### config.mk
export PLATFORM = asap7
export DESIGN_NAME = crypto_csr_ctrl
export DESIGN_NICKNAME = d
export VERILOG_FILES = /design/src/rtl/crypto_csr_ctrl.sv
export SDC_FILE = /design/constraint.sdc
export NUM_CORES = 1
export LEC_CHECK = 0
export BUFFER_PORTS_ARGS = -buffer_cell BUFx2_ASAP7_75t_R
export CORE_UTILIZATION = 45
export CORNER = TC
export CTS_CLUSTER_SIZE = 8
export DETAILED_ROUTE_END_ITERATION = 10
export PLACE_DENSITY = 0.7
export REMOVE_ABC_BUFFERS = 1
export SLEW_MARGIN = 20
export SYNTH_ARGS = -nofsm -noshare
export SYNTH_HDL_FRONTEND = slang
export SYNTH_SLANG_ARGS = --single-unit
### constraint.sdc
# times in ps, capacitances in fF
create_clock -name s_axi_aclk -period 510 [get_ports s_axi_aclk]
set_clock_uncertainty 20 [all_clocks]
set_input_delay 51 -clock s_axi_aclk [delete_from_list [all_inputs] [get_ports s_axi_aclk]]
set_output_delay 51 -clock s_axi_aclk [all_outputs]
set_load 1 [all_outputs]
### src/rtl/crypto_csr_ctrl.sv
// rtl/crypto_csr_ctrl.sv - crypto coprocessor CSR block and engine sequencer
module crypto_csr_ctrl #(
    parameter int unsigned TIMEOUT_CYCLES = 1024
) (
    input  logic        s_axi_aclk,
    input  logic        s_axi_aresetn,
    input  logic        write,
    input  logic [4:0]  write_addrs,
    input  logic [31:0] write_data,
    input  logic [3:0]  write_strobe,
    output logic        write_error,
    output logic        write_done,
    input  logic        read,
    input  logic [4:0]  read_addrs,
    output logic [31:0] read_data,
    output logic        read_error,
    output logic        read_done,
    output logic        eng_start,
    output logic        eng_abort,
    output logic [63:0] eng_din,
    input  logic        eng_done,
    input  logic [63:0] eng_dout,
    output logic        irq
);
    localparam logic [1:0]  ST_IDLE  = 2'd0;
    localparam logic [1:0]  ST_RUN   = 2'd1;
    localparam logic [1:0]  ST_ABORT = 2'd2;
    localparam logic [15:0] TO_LAST  = 16'(TIMEOUT_CYCLES - 1);

    logic [1:0]  state_q, state_d;
    logic        irq_en_q, irq_en_d;
    logic        done_q, done_d;
    logic        timeout_q, timeout_d;
    logic [31:0] din0_q, din0_d;
    logic [31:0] din1_q, din1_d;
    logic [31:0] dout0_q, dout0_d;
    logic [31:0] dout1_q, dout1_d;
    logic [15:0] cycles_q, cycles_d;

    logic [2:0]  wsel, rsel;
    logic        busy, wr_err, wr_ok, start_acc;

    assign wsel = write_addrs[4:2];
    assign rsel = read_addrs[4:2];
    assign busy = (state_q != ST_IDLE);

    // Write decode: read-only targets always reject; engine inputs are frozen while busy
    always_comb begin
        wr_err = 1'b0;
        case (wsel)
            3'd0:    wr_err = busy & write_strobe[0] & write_data[0];
            3'd2,
            3'd3:    wr_err = busy;
            3'd4,
            3'd5,
            3'd6,
            3'd7:    wr_err = 1'b1;
            default: wr_err = 1'b0;
        endcase
    end

    assign wr_ok       = write & ~wr_err;
    assign start_acc   = wr_ok & (wsel == 3'd0) & write_strobe[0] & write_data[0];
    assign write_done  = write;
    assign write_error = write & wr_err;

    // Sequencer state register
    always_ff @(posedge s_axi_aclk or negedge s_axi_aresetn) begin
        if (!s_axi_aresetn) state_q <= ST_IDLE;
        else                state_q <= state_d;
    end

    // Sequencer next state: completion beats timeout on the same cycle
    always_comb begin
        state_d = state_q;
        case (state_q)
            ST_IDLE:  if (start_acc) state_d = ST_RUN;
            ST_RUN: begin
                if (eng_done)                 state_d = ST_IDLE;
                else if (cycles_q == TO_LAST) state_d = ST_ABORT;
            end
            ST_ABORT: state_d = ST_IDLE;
            default:  state_d = ST_IDLE;
        endcase
    end

    // Sequencer outputs: the first RUN cycle is the only one with a zero count
    always_comb begin
        eng_start = (state_q == ST_RUN) && (cycles_q == 16'd0);
        eng_abort = (state_q == ST_ABORT);
    end

    // Register next values; hardware sets of DONE are applied last so they beat W1C
    always_comb begin
        irq_en_d  = irq_en_q;
        done_d    = done_q;
        timeout_d = timeout_q;
        din0_d    = din0_q;
        din1_d    = din1_q;
        dout0_d   = dout0_q;
        dout1_d   = dout1_q;
        cycles_d  = cycles_q;
        if (wr_ok && wsel == 3'd0 && write_strobe[0]) irq_en_d = write_data[1];
        if (wr_ok && wsel == 3'd1 && write_strobe[0]) begin
            if (write_data[1]) done_d    = 1'b0;
            if (write_data[2]) timeout_d = 1'b0;
        end
        for (int b = 0; b < 4; b++) begin
            if (wr_ok && wsel == 3'd2 && write_strobe[b]) din0_d[8*b +: 8] = write_data[8*b +: 8];
            if (wr_ok && wsel == 3'd3 && write_strobe[b]) din1_d[8*b +: 8] = write_data[8*b +: 8];
        end
        if (start_acc) begin
            cycles_d  = 16'd0;
            done_d    = 1'b0;
            timeout_d = 1'b0;
        end
        if (state_q == ST_RUN && cycles_q != 16'hFFFF) cycles_d = cycles_q + 16'd1;
        if (state_q == ST_RUN && eng_done) begin
            dout0_d = eng_dout[31:0];
            dout1_d = eng_dout[63:32];
            done_d  = 1'b1;
        end
        if (state_q == ST_ABORT) begin
            done_d    = 1'b1;
            timeout_d = 1'b1;
        end
    end

    // Register file storage
    always_ff @(posedge s_axi_aclk or negedge s_axi_aresetn) begin
        if (!s_axi_aresetn) begin
            irq_en_q  <= 1'b0;
            done_q    <= 1'b0;
            timeout_q <= 1'b0;
            din0_q    <= 32'd0;
            din1_q    <= 32'd0;
            dout0_q   <= 32'd0;
            dout1_q   <= 32'd0;
            cycles_q  <= 16'd0;
        end else begin
            irq_en_q  <= irq_en_d;
            done_q    <= done_d;
            timeout_q <= timeout_d;
            din0_q    <= din0_d;
            din1_q    <= din1_d;
            dout0_q   <= dout0_d;
            dout1_q   <= dout1_d;
            cycles_q  <= cycles_d;
        end
    end

    // Read mux, zero when no read is presented
    always_comb begin
        read_data  = 32'd0;
        read_error = 1'b0;
        if (read) begin
            case (rsel)
                3'd0:    read_data = {30'd0, irq_en_q, 1'b0};
                3'd1:    read_data = {29'd0, timeout_q, done_q, busy};
                3'd2:    read_data = din0_q;
                3'd3:    read_data = din1_q;
                3'd4:    read_data = dout0_q;
                3'd5:    read_data = dout1_q;
                3'd6:    read_data = {16'd0, cycles_q};
                default: read_error = 1'b1;
            endcase
        end
    end

    assign read_done = read;
    assign eng_din   = {din1_q, din0_q};
    assign irq       = irq_en_q & done_q;
endmodule

---- Word level (Yosys, flattened, before mapping) ----
Cells that the tools add are included.
word-level totals
  register bits after elaboration ......... 149
  input port bits ......................... 115
  output and inout port bits .............. 103
  word-level logic and storage cells ...... 97
operators by class
  $add $sub $neg .......................... 1
  equal/unequal tests ..................... 19
  muxes and demuxes ....................... 20
  bitwise operators ....................... 9
  reductions and logical operators ........ 33
operators with widths
  kind                                                   number
  case mux 32 bit (7 select lines)                       1
  2-to-1 mux 16 bit                                      2
  2-to-1 mux 32 bit                                      1
  equality test 3 bit, second input constant             7
  logical AND 1 bit                                      17
  adder 16 x 1 -> 16 bit, second input constant          1
  equality test 16 x 10 -> 1 bit, second input constant  1
  logical NOT 16 bit                                     1
  != test 16 bit, second input constant                  1
  equality test 3 x 2 -> 1 bit, second input constant    4
  2-to-1 mux 1 bit                                       11
  bitwise AND 1 bit                                      8
  nonzero test 4 bit                                     2
  OR reduction 7 bit                                     1
  equality test 3 x 1 -> 1 bit, second input constant    2
  logical NOT 3 bit                                      2
  2-to-1 mux 2 bit                                       3
  AND reduction 2 bit                                    3
  nonzero test 3 bit                                     2
  case mux 2 bit (2 select lines)                        1
  nonzero test 2 bit                                     2
  OR reduction 4 bit                                     1
  != test 3 bit, second input constant                   1
  case mux 1 bit (3 select lines)                        1
  6 further kinds                                        6

---- Depth between registers and ports, before layout ----
Gate-level depths: netlist of run 1.
  depth in word-level cells ............... 12
  depth in mapped cells ................... 8
  mapped depth without buffers ............ 5

---- Worst setup path after synthesis of run 1 ----
Ideal clock, no wire load.
  path kind ............................... register to register
  start ................................... register cycles_q[3]
  end ..................................... register cycles_q[13]
  data arrival time ....................... 317.9 ps
  required time ........................... 481.4 ps
  slack ................................... 163.5 ps
  cell stages (with the launch flop) ...... 7
  buffers on the path ..................... 1
  path through ............................ DFFASRHQNx1 OR5x1 OR4x2 OR4x1 BUFx6f OA211x2 AO21x2
between the ends
  cells in the longest elaborated chain, start to end .. 3
  elaborated cells between the ends (all ways) .. 5
  classes of those cells .................. add/sub: 1; eq/ne: 1; mux: 1; reduce/logical: 2
RTL lines
  what                                                                            RTL line  source
  start: declaration                                                              38        logic [15:0] cycles_q, cycles_d;
  start signal: assignment                                                        148       cycles_q <= cycles_d;
  parallel branches: the longest is 3 deep, another holds adder 16 x 1 -> 16 bit  -
Parallel ways; which one is timed is not known.
A chain may end at the register's enable or synchronous reset.

---- Final worst setup path of run 1 ----
  start ................................... register state_q[0]
  end ..................................... output eng_start
between the ends
  cells in the longest elaborated chain, start to end .. 2
RTL lines
  what                          RTL line  source
  start: declaration            30        logic [1:0] state_q, state_d;
  start signal: assignment      70        else state_q <= state_d;
  equality test 2 x 1 -> 1 bit  89        eng_start = (state_q == ST_RUN) && (cycles_q == 16'd0);
  logical AND 1 bit             89
  end: declaration              18        output logic eng_start,
Every way passes these cells.

==> flow_metrics.env, run 1 <==
export IMPL_switchingPower_mw=0.399
export IMPL_power_density_nw_per_um2=7400
export IMPL_maxSlewViolCount=0
export IMPL_final_cell_mix="507 x BUFx2, 149 x DFFASRHQNx1, 149 x TIEHIx1, 108 x NOR2x1, 105 x AO21x1"
export IMPL_pin_count=218
export IMPL_drtPass1Iterations=4
export IMPL_period_minus_slack_ps=419
export IMPL_grt_busiest_layer="M2"
export IMPL_syn_area_per_cell_um2=0.144
export IMPL_coreArea_um2=249
export IMPL_dpl_cell_count=1227
export IMPL_ant_nets=0
export IMPL_drt_iter0_markers=179
export IMPL_detail_route_drc_violations=0
export IMPL_worst_pin_slew_ps=167
export IMPL_path_clk_slew_ps=17
export IMPL_hold_viol=0
export IMPL_syn_to_final_growth_pct=44.5
export IMPL_clock_sinks=149
export IMPL_drive_gt1_share_pct=47.1
export IMPL_ir_drop_v=0.00293
export IMPL_initial_utilization_pct=46.0
export IMPL_fp_dieH_um=17.9
export IMPL_grtUsagem2_pct=24.4
export IMPL_endpoint_kind="output pin"
export IMPL_post_drt_wl_per_cell_um=2.00
export IMPL_cts_setup_buffers=0
export IMPL_yosysSeqAreaShare_pct=49.4
export IMPL_cts_root_buffer="BUFx4"
export IMPL_synth_seq_cells=149
export IMPL_synth_cell_types=29
export IMPL_cp_data_required_time_ps=439
export IMPL_seq_power_share_pct=41.7
export IMPL_grt_first_pass_wirelength_mm=4.69
export IMPL_grt_use_m4_pct=4.54
export IMPL_nets=1543
export IMPL_ys_warn_count=1
export IMPL_n_antenna_cell=0
export IMPL_status="complete, no violations"
export IMPL_hp_class="input port to flip-flop"
export IMPL_yosysTopAreaCell="DFFASRHQNx1"
export IMPL_synth_area_top_cells="DFFASRHQNx1 49%, NOR2x1 8.3%, AO21x1 8.0%"
export IMPL_place_congestion=0.562
export IMPL_die_area_um2=322
export IMPL_slew_headroom_pct=47.8
export IMPL_cts_tree="built"
export IMPL_worst_r2r_cell_count=5
export IMPL_min_to="din1_q[23]"
export IMPL_internal_power_mw=0.825
export IMPL_timing_fmax_mhz=2390
export IMPL_p_clk_share_pct=26.8
export IMPL_finalCritPeriodShare_pct=82.1
export IMPL_vias_per_cell=6.49
export IMPL_critPathMaxFanout=12
export IMPL_syn_area_um2=114
export IMPL_final_common_cell="BUFx2"
export IMPL_htreeDepth=4
export IMPL_clk_latency_ps=84
export IMPL_path_class="flip-flop to output pin"
export IMPL_rsz0062_at_grt="no"
export IMPL_cts_repair_resized=0
export IMPL_grt_start_max_net_pins=102
export IMPL_p_leak_nw=120
export IMPL_numCtsBuffers=17
export IMPL_synth_cells=797
export IMPL_synth_top_area_share_pct=49.4
export IMPL_hpwl_mm=1.97
export IMPL_final_cells=1557
export IMPL_grt_usage_pct=11.4
export IMPL_port_buffers=213
export IMPL_rrSetupSlack_ps=132
export IMPL_start_kind="flip-flop"
export IMPL_overflow=0
export IMPL_min_from="write_data[23]"
export IMPL_postCtsHoldBufs=254
export IMPL_via_count=10100
export IMPL_p_comb_share_pct=31.5
export IMPL_use_m3_pct=23.8
export IMPL_dieWidth_um=17.9
export IMPL_sw_frac_of_total_pct=32.6
export IMPL_fin_util_pct=66.5
export IMPL_rows=58
export IMPL_grt_pass1_vias=9428
export IMPL_whs_path_depth=4
export IMPL_cap_violations=0
export IMPL_clock_path_buffers=2
export IMPL_worstReg2RegStart="cycles_q[3]"
export IMPL_cp_arrival_ps=348
export IMPL_r2r_end="cycles_q[13]"
export IMPL_setup_viol=0
export IMPL_wl_mm=3.12
==> layout make-up <==
class / count / area [um^2]
Clock inverter: 13 / 2.04
Tie cell: 149 / 6.52
Clock buffer: 19 / 3.75
Fill cell: 1297 / 83.4
Tap cell: 116 / 3.38
Timing Repair Buffer: 520 / 39.4
Inverter: 97 / 4.24
Multi-Input combinational cell: 494 / 49.5
Sequential cell: 149 / 56.5
==> synthesized netlist by cell type <==
library cell and number:
DFFASRHQNx1 149, NOR2x1 108, AO21x1 105, INVx1 97, OA21x2 74, BUFx2 54, NAND2x1 48, OAI22x1 39
OR3x1 22, OA22x2 14, AND2x2 13, AND3x1 13, OA222x2 10, OAI21x1 8, OA211x2 6, AND4x1 5
OR4x1 5, AO32x1 4, AOI21x1 4, OR2x2 4, AO221x1 3, AND5x1 2, AO21x2 2, OR4x2 2
OR5x1 2, BUFx4 1, BUFx6f 1, OR2x4 1, TIEHIx1 1
==> routing by layer <==
metal / up-vias / wire [um]
M7: - / 0
M2: 5442 / 1030
M1: 3804 / -
M6: 0 / 0
M4: 123 / 399
M3: 742 / 1600
M5: 0 / 94
==> worst max path at each step <==
stage / start / endpoint / slack [ps]
after floorplan: state_q[0] / dout0_q[0] / -148
after global placement: read_addrs[3] / read_data[0] / 116
after detailed placement: read_addrs[3] / read_data[0] / 116
after CTS: state_q[0] / eng_start / 92
after global routing: state_q[0] / eng_start / 78
final: state_q[0] / eng_start / 91
==> metrics by stage <==
step	setup WS [ps]	instance area, um^2	setup TNS, ps	total power, mW	hold WS, ps
6_report	91.2	165	0	1.22	3.05
5_1_grt	77.6	165	0	1.26	0.101
4_1_cts	92.0	161	0	1.21	-31.4
3_5_place_dp	116	137	0	0.815	50.8
3_3_place_gp	116	137	0	0.812	51.2
2_1_floorplan	-148	117	-9594	0.714	9.84
==> flip-flops by register name, summed over array words and instances, names as in the netlist <==
register,cells
cycles_q,16
din0_q,32
din1_q,32
done_q,1
dout0_q,32
dout1_q,32
irq_en_q,1
state_q,2
timeout_q,1
==> logic make-up (layout without fill, tap and decap cells) <==
kind of cell | after synthesis | count (layout) | synth area share (%)
compound gates | 269 | 269 | 25.7
simple gates | 225 | 225 | 17.5
buf+inv | 153 | 649 | 7.37
flops | 149 | 149 | 49.4
other cells | 1 | 149 | 0.0382
==> critical path, stage by stage (launching register included) <==
cell and delay, ps:
DFFASRHQNx1 74, INVx1 32, AND2x2 45, AND5x1 45, AND5x1 44, BUFx2 22
==> power groups by stage <==
stage	clock network (mW)	logic [mW]	registers, mW
final	0.328	0.386	0.510
after global routing	0.340	0.405	0.515
after CTS	0.329	0.373	0.509
after detailed placement	0	0.300	0.515
after global placement	0	0.298	0.514
after floorplan	0	0.212	0.502
No activity file was read; power rests on OpenSTA's default activity.
==> inputs of run 2 (changes only) <==
--- a/config.mk
+++ b/config.mk
@@ -10,7 +10,7 @@
 export CORNER = TC
 export CTS_CLUSTER_SIZE = 8
 export DETAILED_ROUTE_END_ITERATION = 10
-export PLACE_DENSITY = 0.7
+export PLACE_DENSITY = 0.73
 export REMOVE_ABC_BUFFERS = 1
 export SLEW_MARGIN = 20
 export SYNTH_ARGS = -nofsm -noshare
==> constraint.sdc (replaced) <==
# times in ps, capacitances in fF
create_clock -name s_axi_aclk -period 364 [get_ports s_axi_aclk]
set_clock_uncertainty 20 [all_clocks]
set_input_delay 36.4 -clock s_axi_aclk [delete_from_list [all_inputs] [get_ports s_axi_aclk]]
set_output_delay 36.4 -clock s_axi_aclk [all_outputs]
set_load 1 [all_outputs]
==> flow_metrics.env, run 2 (same netlist as run 1, synthesis figures left out) <==
export IMPL_coreArea_um2=249
export IMPL_fin_util_pct=69.6
export IMPL_overflow=0
export IMPL_whs_path_depth=5
export IMPL_grt_start_max_net_pins=96
export IMPL_port_buffers=213
export IMPL_place_congestion=0.589
export IMPL_worst_pin_slew_ps=138
export IMPL_start_kind="flip-flop"
export IMPL_hold_slack_ps=1.87
export IMPL_regArea_um2=56.5
export IMPL_dieWidth_um=17.9
export IMPL_pre_cts_slack_ps=28.8
export IMPL_endpoint_kind="output pin"
export IMPL_finalCritPeriodShare_pct=97.2
export IMPL_status="complete, no violations"
export IMPL_hp_class="input port to flip-flop"
export IMPL_cts_root_buffer="BUFx4"
export IMPL_critPathSlowestCell="DFFASRHQNx1"
export IMPL_detail_route_drc_violations=0
export IMPL_critPathBufInv=1
export IMPL_setup_viol=0
export IMPL_power_density_nw_per_um2=10200
export IMPL_cp_top_family="compound AO/OA/AOI/OAI gates"
export IMPL_path_clk_slew_ps=19
export IMPL_hold_viol=0
export IMPL_via_count=10600
export IMPL_p_leak_nw=129
export IMPL_hpwl_mm=2.09
export IMPL_clock_path_buffers=2
export IMPL_numCtsBuffers=17
export IMPL_pin_count=218
export IMPL_n_antenna_cell=0
export IMPL_grt_pass1_vias=9754
export IMPL_cap_violations=0
export IMPL_htreeDepth=4
export IMPL_rrSetupSlack_ps=24
export IMPL_cp_data_required_time_ps=308
export IMPL_rsz0062_at_grt="no"
export IMPL_syn_to_final_growth_pct=51.2
export IMPL_initial_utilization_pct=46.0
export IMPL_clk_latency_ps=84
export IMPL_fin_ws_ps=10.2
export IMPL_slew_headroom_pct=56.8
export IMPL_cp_num_cells=6
export IMPL_die_area_um2=322
export IMPL_drtPass1Iterations=4
export IMPL_fp_dieH_um=17.9
export IMPL_timing_fmax_mhz=2830
export IMPL_ant_nets=0
export IMPL_multi_input_area_um2=49.6
export IMPL_cpPeakStageDelay_ps=61
export IMPL_worst_r2r_cell_count=5
export IMPL_grt_first_pass_wirelength_mm=4.84
export IMPL_nets=1644
export IMPL_fill_cells=1190
export IMPL_final_common_cell="BUFx2"
export IMPL_post_drt_wl_per_cell_um=1.97
export IMPL_setup_tns_final_ps=0
export IMPL_drive_gt1_share_pct=50.6
export IMPL_drt_iter0_markers=245
export IMPL_rows=58
export IMPL_vias_per_cell=6.38
export IMPL_path_class="flip-flop to output pin"
export IMPL_worstPathCellList="AND2x2, AO21x1, OR3x1, OA211x2, AOI21x1, BUFx2"
export IMPL_maxSlewViolCount=0
export IMPL_wl_mm=3.26
export IMPL_ir_drop_v=0.00418
export IMPL_period_minus_slack_ps=354
export IMPL_clock_sinks=149
export IMPL_grt_usage_pct=11.7
export IMPL_cts_tree="built"
export IMPL_critPathMaxFanout=2
export IMPL_cp_arrival_ps=297
export IMPL_final_cell_mix="573 x BUFx2, 149 x DFFASRHQNx1, 149 x TIEHIx1, 108 x NOR2x1, 105 x AO21x1"
-- run 2: timing repair --
action	CTS	global route
endpoints found under the setup margin	1	2
pin swaps	0	1
setup buffers	4	4
cloned	0	0
resized for setup	2	4
hold buffers	259	104
hold endpoints to repair	191	128
-- run 2: final timing paths --
kind / start / endpoint
max: dout0_q[1] / read_data[1]
min: eng_dout[63] / dout1_q[31]
max reg2reg: cycles_q[4] / cycles_q[13]
min reg2reg: timeout_q / timeout_q
max in group asynchronous: s_axi_aresetn / cycles_q[11]
min in group asynchronous: s_axi_aresetn / dout0_q[3]
-- run 2: cell type report --
cell class              instances  area share, %
flip-flops and latches        149           32.7
multi-input cells             494           28.7
repair buffers                621           26.9
tie cells                     149           3.77
inverters                      97           2.46
clock buffers                  18           2.05
well taps                     116           1.96
clock inverters                14           1.55
-- run 2: where the power goes --
group	total (mW)	internal (mW)	leakage, nW	switching [mW]
Combinational	0.589	0.361	95.4	0.227
Clock	0.461	0.229	7.38	0.232
Sequential	0.710	0.589	26.5	0.121
Total	1.76	1.18	129	0.581
-- run 2: worst reg2reg max path, stage delays in order (launching register included) --
cell	delay (ps)
DFFASRHQNx1	71
OR5x1	57
OR4x2	49
OR4x1	63
OA211x2	46
AO21x2	26
-- run 2: through the flow --
stage	total power [mW]	cell area, um^2	cells
floorplan	1.00	117	889
global placement	1.15	139	1255
detailed placement	1.15	139	1255
CTS	1.72	165	1550
global route	1.81	173	1658
finish	1.76	173	1658
-- run 2: routing by layer --
layer	vias up	GRT usage (%)	wire length, um	share of wire, %
M1	4007	-	-	-
M4	132	4.71	429	13
M2	5644	24.9	1030	31
M5	0	3.02	89	2.7
M7	-	0	0	0
M6	0	0	0	0
M3	795	24.7	1710	53
==> inputs of run 3 (changes only) <==
--- a/config.mk
+++ b/config.mk
@@ -10,6 +10,7 @@
 export CORNER = TC
 export CTS_CLUSTER_SIZE = 8
 export DETAILED_ROUTE_END_ITERATION = 10
+export HOLD_SLACK_MARGIN = 6.0
 export PLACE_DENSITY = 0.73
 export REMOVE_ABC_BUFFERS = 1
 export SLEW_MARGIN = 20
==> flow_metrics.env, run 3 (same netlist as run 1, synthesis figures left out) <==
export IMPL_placed_cell_area_um2=139
export IMPL_min_to="din0_q[19]"
export IMPL_status="complete, no violations"
export IMPL_htreeDepth=4
export IMPL_detail_route_drc_violations=0
export IMPL_drive_gt1_share_pct=52.6
export IMPL_hp_class="input port to flip-flop"
export IMPL_path_clk_slew_ps=20
export IMPL_worstPathCellList="INVx2, BUFx3, AND3x1, BUFx10, NOR2x1, AO21x1, BUFx2"
export IMPL_n_antenna_cell=0
export IMPL_ir_drop_v=0.00400
export IMPL_pre_cts_slack_ps=28.8
export IMPL_stdcell_area_um2=177
export IMPL_slew_headroom_pct=16.8
export IMPL_internal_power_mw=1.19
export IMPL_setup_viol=0
export IMPL_critPathMaxFanout=95
export IMPL_cpPeakStageDelay_ps=65
export IMPL_seq_power_share_pct=40.1
export IMPL_top_layer="M5"
export IMPL_sw_frac_of_total_pct=33.1
export IMPL_finalCritPeriodShare_pct=99.0
export IMPL_min_from="write_strobe[2]"
export IMPL_path_class="flip-flop to flip-flop"
export IMPL_wl_m2_mm=1.05
export IMPL_syn_to_final_growth_pct=55.1
export IMPL_drtPass1Iterations=4
export IMPL_dieWidth_um=17.9
export IMPL_maxSlewViolCount=0
export IMPL_endpoint_kind="flip-flop"
export IMPL_drt_iter0_markers=254
export IMPL_worstReg2RegStart="state_q[0]"
export IMPL_critPathSlowestCell="DFFASRHQNx1"
export IMPL_wl_m3_mm=1.81
export IMPL_cp_data_required_time_ps=421
export IMPL_p_comb_share_pct=34.0
export IMPL_overflow=0
export IMPL_fill_cells=1153
export IMPL_power_density_nw_per_um2=10000
export IMPL_switchingPower_mw=0.587
export IMPL_whs_path_depth=6
export IMPL_hpwl_mm=2.09
export IMPL_place_congestion=0.589
export IMPL_wl_mm=3.42
export IMPL_period_minus_slack_ps=360
export IMPL_power_mw=1.77
export IMPL_worst_pin_slew_ps=266
export IMPL_coreArea_um2=249
export IMPL_final_common_cell="BUFx2"
export IMPL_cts_root_buffer="BUFx4"
export IMPL_cp_arrival_ps=418
export IMPL_clk_latency_ps=84
export IMPL_m4_length_um=460
export IMPL_port_buffers=213
export IMPL_p_leak_nw=134
export IMPL_final_cell_mix="635 x BUFx2, 149 x DFFASRHQNx1, 149 x TIEHIx1, 108 x NOR2x1, 105 x AO21x1"
export IMPL_cap_violations=0
export IMPL_numCtsBuffers=17
export IMPL_vias_per_cell=6.36
export IMPL_grt_start_max_net_pins=96
export IMPL_grt_first_pass_wirelength_mm=4.87
export IMPL_grt_pass1_vias=9681
export IMPL_p_clk_share_pct=26.0
export IMPL_fin_ws_ps=3.65
export IMPL_rsz0062_at_grt="no"
export IMPL_ant_nets=0
export IMPL_grt_usage_pct=11.8
export IMPL_cts_tree="built"
export IMPL_hold_viol=0
export IMPL_rows=58
export IMPL_clock_sinks=149
export IMPL_hold_slack_ps=9.46
export IMPL_initial_utilization_pct=46.0
export IMPL_setup_tns_final_ps=0
export IMPL_via_count=10900
export IMPL_post_drt_wl_per_cell_um=1.99
export IMPL_rrSetupSlack_ps=4
export IMPL_worst_r2r_cell_count=7
export IMPL_fp_dieH_um=17.9
export IMPL_pin_count=218
export IMPL_die_area_um2=322
export IMPL_clock_path_buffers=2
export IMPL_start_kind="flip-flop"
export IMPL_timing_fmax_mhz=2780
export IMPL_nets=1706
export IMPL_r2r_end="dout1_q[0]"
[run 3: changes by cell type in the layout (fill, tap and decap cells not counted)]
cell | previous run | this run
BUFx2 | 573 | 635
[run 3: worst max path at each step]
stage | to | startpoint | cells past startpoint | slack, ps
floorplan | dout0_q[0] | state_q[0] | 4 | -294
global placement | read_data[13] | read_addrs[2] | 8 | 30
detailed placement | read_data[13] | read_addrs[2] | 8 | 29
CTS | eng_start | cycles_q[11] | 5 | 1
global route | eng_start | cycles_q[11] | 5 | 0.2
finish | dout1_q[0] | state_q[0] | 7 | 4
[run 3: routing by layer]
metal,global-route usage [%],vias up
M7,0,-
M6,0,0
M5,3.12,0
M4,4.84,131
M3,24.7,887
M2,25.1,5785
M1,-,4130
[run 3: area by class of cell]
cell class / count / area (um^2) / share of cell area, %
multi-input combinational: 494 / 49.6 / 28.0
clock inverter: 14 / 2.68 / 1.51
tap: 116 / 3.38 / 1.91
sequential: 149 / 56.5 / 31.8
clock buffer: 18 / 3.54 / 2.00
inverter: 97 / 4.26 / 2.40
timing repair buffer: 683 / 51.0 / 28.7
tie: 149 / 6.52 / 3.67
[run 3: power by group through the flow]
stage	Sequential (mW)	Clock, mW	Combinational (mW)
floorplan	0.704	0	0.297
detailed placement	0.717	0	0.435
global placement	0.717	0	0.431
global route	0.717	0.478	0.630
CTS	0.708	0.465	0.546
finish	0.711	0.461	0.603
[run 3: what timing repair did]
| action | 4_1_cts | 5_1_grt |
|---|---|---|
| hold buffers | 261 | 164 |
| endpoints found under the hold margin | 191 | 167 |
| endpoints found under the setup margin | 1 | 2 |
| setup buffers | 4 | 4 |
| resized for setup | 2 | 4 |
| pin swaps | 0 | 1 |
[run 3: worst max-delay path: cells and delay by family (launching register included)]
family | cells | cell delay, ps
flops | 1 | 65
buf+inv | 4 | 90
compound gates | 1 | 30
simple gates | 2 | 65
[run 3: through the flow]
stage,std cells,utilization (%)
after floorplan,889,-
after global placement,1255,56.0
after detailed placement,1255,56.0
after CTS,1552,66.3
after global routing,1720,71.4
final,1720,71.4
